--- src/rtl/array_mult_pipe.sv ---
// array_mult_pipe: pipelined WIDTH x WIDTH array multiplier, valid/ready.
// Macro ARRAY_MULT_SIGNED_EN adds in_signed (Baugh-Wooley signed mode).
module array_mult_pipe #(
   parameter int WIDTH          = 4,
   parameter int ROWS_PER_STAGE = 1
) (
   input  logic               clk,
   input  logic               rst_n,
   input  logic               in_valid,
   output logic               in_ready,
   input  logic [WIDTH-1:0]   in_a,
   input  logic [WIDTH-1:0]   in_b,
`ifdef ARRAY_MULT_SIGNED_EN
   input  logic               in_signed,
`endif
   output logic               out_valid,
   input  logic               out_ready,
   output logic [2*WIDTH-1:0] out_p,
   output logic               busy
);

   localparam int P      = 2 * WIDTH;
   localparam int STAGES = (WIDTH + ROWS_PER_STAGE - 1) / ROWS_PER_STAGE;
   // rank 0 captures operands, ranks 1..STAGES reduce rows
   localparam int NR     = STAGES + 1;

   // Baugh-Wooley correction constants: +2^W and +2^(2W-1)
   localparam logic [P-1:0] BW_K = (P'(1) << WIDTH) | (P'(1) << (P - 1));
   localparam logic [WIDTH-1:0] MSB_M = {1'b1, {(WIDTH-1){1'b0}}};

   logic [NR-1:0]    vld_q, vld_d;
   logic [P-1:0]     sum_q [NR];
   logic [P-1:0]     sum_d [NR];
   logic [P-1:0]     cry_q [NR];
   logic [P-1:0]     cry_d [NR];
   logic [WIDTH-1:0] a_q   [NR];
   logic [WIDTH-1:0] a_d   [NR];
   logic [WIDTH-1:0] b_q   [NR];
   logic [WIDTH-1:0] b_d   [NR];
`ifdef ARRAY_MULT_SIGNED_EN
   logic             sgn_q [NR];
   logic             sgn_d [NR];
`endif
   logic             stall;

   // one partial-product row k, with MSB row/column inverted in signed mode
   function automatic logic [P-1:0] pp_row(
      input logic [WIDTH-1:0] a,
      input logic [WIDTH-1:0] b,
      input int               k,
      input logic             sg
   );
      logic [WIDTH-1:0] bs;
      logic [WIDTH-1:0] r;
      bs = b >> k;
      r  = a & {WIDTH{bs[0]}};
      if (sg) begin
         if (k == WIDTH - 1) r = r ^ ~MSB_M;
         else                r = r ^ MSB_M;
      end
      return {{WIDTH{1'b0}}, r} << k;
   endfunction

   assign out_valid = vld_q[NR-1];
   assign out_p     = sum_q[NR-1];
   assign stall     = out_valid & ~out_ready;
   assign in_ready  = ~stall;
   assign busy      = |vld_q;

   // next-state of every rank: operand capture, carry-save rows, final add
   always_comb begin
      logic [P-1:0] s_t;
      logic [P-1:0] c_t;
      logic [P-1:0] pp;
      logic [P-1:0] ns;
      logic         sg;
      int           k;
      s_t = '0;
      c_t = '0;
      pp  = '0;
      ns  = '0;
      sg  = 1'b0;
      k   = 0;
      vld_d    = {vld_q[NR-2:0], in_valid};
      a_d[0]   = in_a;
      b_d[0]   = in_b;
      cry_d[0] = '0;
`ifdef ARRAY_MULT_SIGNED_EN
      sgn_d[0] = in_signed;
      sum_d[0] = in_signed ? BW_K : '0;
`else
      sum_d[0] = '0;
`endif
      for (int s = 1; s < NR; s++) begin
`ifdef ARRAY_MULT_SIGNED_EN
         sg       = sgn_q[s-1];
         sgn_d[s] = sgn_q[s-1];
`else
         sg = 1'b0;
`endif
         s_t = sum_q[s-1];
         c_t = cry_q[s-1];
         for (int r = 0; r < ROWS_PER_STAGE; r++) begin
            k = (s - 1) * ROWS_PER_STAGE + r;
            if (k < WIDTH) begin
               pp  = pp_row(a_q[s-1], b_q[s-1], k, sg);
               ns  = s_t ^ c_t ^ pp;
               c_t = ((s_t & c_t) | (s_t & pp) | (c_t & pp)) << 1;
               s_t = ns;
            end
         end
         a_d[s] = a_q[s-1];
         b_d[s] = b_q[s-1];
         if (s == NR - 1) begin
            sum_d[s] = s_t + c_t;
            cry_d[s] = '0;
         end else begin
            sum_d[s] = s_t;
            cry_d[s] = c_t;
         end
      end
   end

   // valid bits: cleared by reset, frozen together with data on stall
   always_ff @(posedge clk or negedge rst_n) begin
      if (!rst_n) begin
         vld_q <= '0;
      end else if (!stall) begin
         vld_q <= vld_d;
      end
   end

   // data ranks are not reset; they only move when the pipe advances
   always_ff @(posedge clk) begin
      if (!stall) begin
         for (int s = 0; s < NR; s++) begin
            sum_q[s] <= sum_d[s];
            cry_q[s] <= cry_d[s];
            a_q[s]   <= a_d[s];
            b_q[s]   <= b_d[s];
`ifdef ARRAY_MULT_SIGNED_EN
            sgn_q[s] <= sgn_d[s];
`endif
         end
      end
   end

endmodule

--- config.mk ---
export PLATFORM = asap7
export DESIGN_NAME = array_mult_pipe
export DESIGN_NICKNAME = d
export VERILOG_FILES = /design/src/rtl/array_mult_pipe.sv
export SDC_FILE = /design/constraint.sdc
export NUM_CORES = 1
export LEC_CHECK = 0
export BUFFER_PORTS_ARGS = -buffer_cell BUFx2_ASAP7_75t_R
export CAP_MARGIN = 5
export CORE_UTILIZATION = 45
export CORNER = TC
export DETAILED_ROUTE_END_ITERATION = 7
export GPL_TIMING_DRIVEN = 0
export SETUP_SLACK_MARGIN = 15.0
export SYNTH_ARGS = -nofsm -noshare
export SYNTH_HDL_FRONTEND = slang
export SYNTH_SLANG_ARGS = --single-unit
--- constraint.sdc ---
# times in ps, capacitances in fF
create_clock -name clk -period 403 [get_ports clk]
set_input_delay 100.75 -clock clk [delete_from_list [all_inputs] [get_ports clk]]
set_output_delay 100.75 -clock clk [all_outputs]
set_load 1 [all_outputs]
==> results_dict.tcl, run 1 <==
set metrics [dict create \
    status "finished clean" \
    pin_count 23 \
    arrival_ps 261 \
    regToRegSetupSlack_ps 48 \
    synth-main-ff-cell "DFFHQNx1" \
    crit_required_ps 302 \
    slew_violations 0 \
    final_area_sq_um 41.5 \
    synth_top_area_frac 0.442 \
    grt_overflow 0 \
    wl_m3_microns 236 \
    route.detailed.drc 0 \
    yosys.area.top_type "DFFHQNx1" \
    grt_use_total 0.0606 \
    start_util 0.471 \
    diodes 0 \
    dp_hpwl_microns 373 \
    htreeDepth 3 \
    cts-root-buf "BUFx2" \
    drive_gt1_frac 0.359 \
    ys_types 27 \
    postCtsHoldBufs 0 \
    path_class "flip-flop to output port" \
    ir_drop_uv 5030 \
    wirelength_microns 529 \
    post-cts-setup-buffers 0 \
    core_area_sq_um 77.0 \
    cts_tree "built" \
    worstRegToRegCells 8 \
    netlist_area_sq_um 36.3 \
    syn-instance-count 252 \
    crit_path_start_kind "flip-flop" \
    p_leak_nw 32.1 \
    synth-warning-count 2 \
    fin_crit_sh 0.897 \
    clockBufferDepth 2 \
    grt_max_degree 11 \
    yosys-top-cells-count "DFFHQNx1, AND2x2, AOI21x1, INVx1, AO21x1" \
    drt_iter0_markers 27 \
    cts.sinks 60 \
    min_period_ps 362 \
    total_power_w 0.000842 \
    syn_to_final_growth_pct 14.2 \
    wl_per_cell_microns 1.47 \
    top_layer "M5" \
    finalSetupTns_ps 0 \
    relSlewSlack 0.750 \
    path_clk_slew_ps 29 \
    rsz0062_at_grt "no" \
    dieHeight_microns 11.0 \
    placed_cell_area_sq_um 39.9 \
    clock_latency_ps 61 \
    die-area_sq_um 121 \
    tightest_slew_ps 79.9 \
    finClkSkew_ps 4.87 \
    grt_pass1_vias 1955 \
    r2r-end "sum_q[0][38]$_DFFE_PN_" \
    routed-wl-m4_microns 29 \
    maxCapViolCount 0 \
    vias_per_cell 5.76 \
    powerDensity_nw_per_um2 20300 \
    die_w_microns 11.0 \
    synth.ff_latch_count 60 \
    vias 2068 \
    synth.most_common_cell "DFFHQNx1" \
    worstSetupEndpointType "output port" \
    seq_area_frac_synth 0.494 \
    wl_m2_microns 242 \
    hp-class "primary input to async pin" \
    num_rows 32 \
    crit_start "vld_q[4]$_DFFE_PN0N_" \
    reg2reg_from "b_q[0][15]$_DFFE_PN_" \
    gp_congestion 0.527 \
    syn_avg_cell_area_sq_um 0.144 \
    port_buffers 22 \
    finalHoldViolations 0 \
    path_max_fanout 10 \
    yosys-top-cells-area "DFFHQNx1, AOI21x1, AND2x2" \
    clock.fmax_mhz 2770 \
    drt-pass1-iter-count 2 \
    cts_made_buffers 9 \
    grt_pass1_wl_microns 907 \
    async_flop_share 0.0833 \
    cts.repair.resized 0 \
    final_nets 309 \
    setup_viol 0 \
    ant_nets 0 \
]
==> state kept, by name, indices dropped and copies added, names as in the netlist <==
signal	flops
sum_q	23
a_q	16
vld_q	5
b_q	10
cry_q	6
==> report_power, final <==
group / switching [W] / internal, W / total, W
combinational: 0.000162 / 0.000195 / 0.000358
sequential: 0.0000576 / 0.000313 / 0.000371
clock: 0.0000601 / 0.0000532 / 0.000113
total: 0.000280 / 0.000562 / 0.000842
==> through the flow <==
step / setup slack (ps) / util / instances / hold WS [ps]
final: 41.5 / 0.538 / 359 / 27.5
after global routing: 25.6 / 0.538 / 359 / 21.1
after CTS: 21.1 / 0.537 / 358 / 24.6
after detailed placement: 47.4 / 0.519 / 342 / 52.1
after global placement: 49.5 / 0.519 / 342 / 51.6
after floorplan: 65.6 / - / 256 / 50.7
==> layout make-up <==
type	count	area [sq um]
Clock buffer	16	1.43
Fill cell	421	35.5
Tap cell	64	1.87
Tie cell	5	0.219
Timing Repair Buffer	23	1.69
Buffer	22	2.04
Inverter	21	0.933
Sequential cell	60	17.9
Multi-Input combinational cell	148	15.3
==> layer usage <==
metal | global-route usage | up-vias
M6 | 0 | 0
M3 | 0.103 | 69
M7 | 0 | -
M2 | 0.143 | 1121
M1 | - | 855
M4 | 0.0228 | 23
M5 | 0.0326 | 0
==> worst max-delay path by stage <==
stage	cells past startpoint	endpoint	slack [ps]
2_1_floorplan	8	sum_q[0][38]$_DFFE_PN_	66
3_3_place_gp	8	sum_q[0][38]$_DFFE_PN_	49
3_5_place_dp	8	sum_q[0][38]$_DFFE_PN_	47
4_1_cts	5	in_ready	21
5_1_grt	5	in_ready	26
6_report	5	in_ready	41
==> cell families after synthesis <==
family / after synthesis / share of synthesized area
DFF: 60 / 0.494
xor gates and xnor gates: 3 / 0.0133
adders and majority gates: 8 / 0.0430
AOI/OAI and AO/OA: 64 / 0.188
and+or+nand+nor: 73 / 0.178
other: 1 / 0.00121
buffers and inverters: 43 / 0.0820
==> layout by cell type (no fill, tap or decap), drive strengths merged <==
| master | netlist | layout |
|---|---|---|
| XOR2 | 1 | 1 |
| AOI21 | 25 | 25 |
| BUF | 22 | 61 |
| AOI22 | 1 | 1 |
| OR2 | 3 | 3 |
| OAI21 | 11 | 11 |
| AO21 | 19 | 19 |
| OA21 | 8 | 8 |
| AND2 | 28 | 28 |
| INV | 21 | 21 |
| OR3 | 11 | 11 |
| TIEHI | 1 | 5 |
| AND3 | 3 | 3 |
| DFFASRHQN | 5 | 5 |
| FA | 7 | 7 |
| AND5 | 1 | 1 |
| MAJ | 1 | 1 |
| NOR2 | 18 | 18 |
| XNOR2 | 2 | 2 |
| DFFHQN | 55 | 55 |
| NAND2 | 9 | 9 |
==> critical path, stage by stage (launching register included) <==
cell and delay (ps):
DFFASRHQNx1 74, NOR2x2 32, INVx2 15, BUFx6f 25, BUFx6f 27, BUFx2 23
(Power assumes the default switching activity.)
==> run 2, diff against run 1 <==
--- a/config.mk
+++ b/config.mk
@@ -9,2 +9,4 @@
 export CAP_MARGIN = 5
+export CELL_PAD_IN_SITES_DETAIL_PLACEMENT = 1
+export CELL_PAD_IN_SITES_GLOBAL_PLACEMENT = 1
 export CORE_UTILIZATION = 45
@@ -13,2 +15,3 @@
 export GPL_TIMING_DRIVEN = 0
+export PLACE_DENSITY_LB_ADDON = 0.1
 export SETUP_SLACK_MARGIN = 15.0
--- a/constraint.sdc
+++ b/constraint.sdc
@@ -4,2 +4,2 @@
 set_output_delay 100.75 -clock clk [all_outputs]
-set_load 1 [all_outputs]
+set_load 0.5 [all_outputs]
==> results_dict.tcl, run 2 (synthesis gave the netlist of run 1 again) <==
set metrics [dict create \
    worstSetupEndpointType "output port" \
    arrival_ps 273 \
    clock.fmax_mhz 2680 \
    clockBufferDepth 2 \
    critPathMostFrequentCell "BUFx6f" \
    grt_pass1_wl_microns 958 \
    setup_viol 0 \
    wl_m2_microns 244 \
    ant_nets 0 \
    path_max_fanout 10 \
    pwr-share-comb 0.416 \
    routed-wl-m4_microns 34 \
    finalHoldViolations 0 \
    final_cell_mix "DFFHQNx1, BUFx2, AND2x2" \
    cts.repair.resized 0 \
    wl_m3_microns 265 \
    diodes 0 \
    start_util 0.471 \
    dieHeight_microns 11.0 \
    powerDensity_nw_per_um2 20500 \
    tightest_slew_ps 79.8 \
    crit_path_start_kind "flip-flop" \
    core_area_sq_um 77.0 \
    final_nets 309 \
    grt_overflow 0 \
    wirelength_microns 562 \
    internal_power_w 0.000572 \
    slew_violations 0 \
    worstRegToRegCells 8 \
    vias_per_cell 5.70 \
    cts_tree "built" \
    gp_congestion 0.527 \
    hp-class "primary input to async pin" \
    wl_per_cell_microns 1.57 \
    cp_cell_sequence "NOR2x2 -> INVx2 -> BUFx6f -> BUFx6f -> BUFx2" \
    relSlewSlack 0.751 \
    cts.sinks 60 \
    p_leak_nw 32.5 \
    die_w_microns 11.0 \
    final_common_cell "DFFHQNx1" \
    placed_cell_area_sq_um 39.9 \
    clock_latency_ps 61 \
    rsz0062_at_grt "no" \
    clock_power_share 0.149 \
    crit_slowest_cell "DFFASRHQNx1" \
    path_class "flip-flop to output port" \
    hold_ws_ps 26.1 \
    drt_iter0_markers 18 \
    p_sw_frac 0.331 \
    finish.utilization 0.541 \
    ir_drop_uv 4830 \
    grt_pass1_vias 2081 \
    port_buffers 22 \
    p_sw_w 0.000283 \
    cts_made_buffers 9 \
    maxCapViolCount 0 \
    vias 2048 \
    top_regs "sum_q: 23 flops, a_q: 16 flops, b_q: 10 flops" \
    grt_use_total 0.0628 \
    path_clk_slew_ps 32 \
    grt_max_degree 11 \
    pin_count 23 \
    syn_to_final_growth_pct 14.8 \
    min_period_ps 373 \
    drt-pass1-iter-count 3 \
    status "finished clean" \
    num_rows 32 \
    crit_required_ps 302 \
    fin_crit_sh 0.927 \
    finClkSkew_ps 5.25 \
    pwr-share-seq 0.434 \
    cts-root-buf "BUFx2" \
    drive_gt1_frac 0.359 \
    slowest_delay_ps 79 \
    regMostFlops "sum_q" \
    dp_hpwl_microns 415 \
    finalSetupTns_ps 0 \
    final_area_sq_um 41.7 \
    htreeDepth 3 \
    route.detailed.drc 0 \
    die-area_sq_um 121 \
    largest_reg_flops 23 \
]
run 2: cell count changes in the layout (fill, tap and decap cells not counted):
cell / previous run / this run
BUFx2: 48 / 46
BUFx4f: 4 / 1
BUFx8: 0 / 2
BUFx10: 1 / 2
INVx3: 0 / 1
INVx4: 0 / 1
run 2: layer usage:
layer,vias up,track usage,share of wire
M4,20,0.0198,0.060
M1,856,-,-
M6,0,0,0
M3,69,0.118,0.47
M7,-,0,0
M5,0,0.0285,0.030
M2,1103,0.142,0.43
run 2: path summary, 6_finish.rpt:
path	endpoint	start	slack (ps)
max in group asynchronous	vld_q[3]$_DFFE_PN0N_	rst_n	360
worst min register to register	sum_q[0][24]$_DFFE_PN_	sum_q[0][16]$_DFFE_PN_	46
min in group clk	sum_q[0][24]$_DFFE_PN_	sum_q[0][16]$_DFFE_PN_	46
worst min-delay path	vld_q[2]$_DFFE_PN0N_	rst_n	26
worst max-delay path	in_ready	vld_q[4]$_DFFE_PN0N_	30
worst max register to register	sum_q[0][38]$_DFFE_PN_	b_q[0][15]$_DFFE_PN_	44
run 2: cell type report:
cell class                      count  area, sq um
Buffer                             22         2.04
Sequential cell                    60         17.9
Clock buffer                       14         1.49
Tie cell                            5        0.219
Fill cell                         520         35.3
Timing Repair Buffer               23         1.69
Clock inverter                      2        0.160
Inverter                           21        0.933
Multi-Input combinational cell    148         15.3
Tap cell                           64         1.87
run 2: stage by stage:
stage | cells | setup slack (ps) | total power [W]
2_1_floorplan | 256 | 65.6 | 0.000690
3_3_place_gp | 342 | 45.2 | 0.000733
3_5_place_dp | 342 | 41.7 | 0.000740
4_1_cts | 358 | 21.6 | 0.000862
5_1_grt | 359 | 14.6 | 0.000891
6_report | 359 | 29.5 | 0.000855
run 2: timing repair:
action | CTS | global route
setup buffers | 0 | 1
setup endpoints to repair | 0 | 1
hold buffers | 0 | 0
run 2: worst max-delay path, delay by kind of cell, from the launching register on:
kind / cells / cell delay, ps
simple gates: 1 / 37
flops: 1 / 79
buf+inv: 4 / 90
run 2: power by group through the flow:
stage,sequential (W),combinational [W],clock [W]
floorplan,0.000374,0.000316,0
global placement,0.000381,0.000352,0
detailed placement,0.000382,0.000358,0
CTS,0.000373,0.000359,0.000129
global route,0.000377,0.000379,0.000135
finish,0.000372,0.000356,0.000128
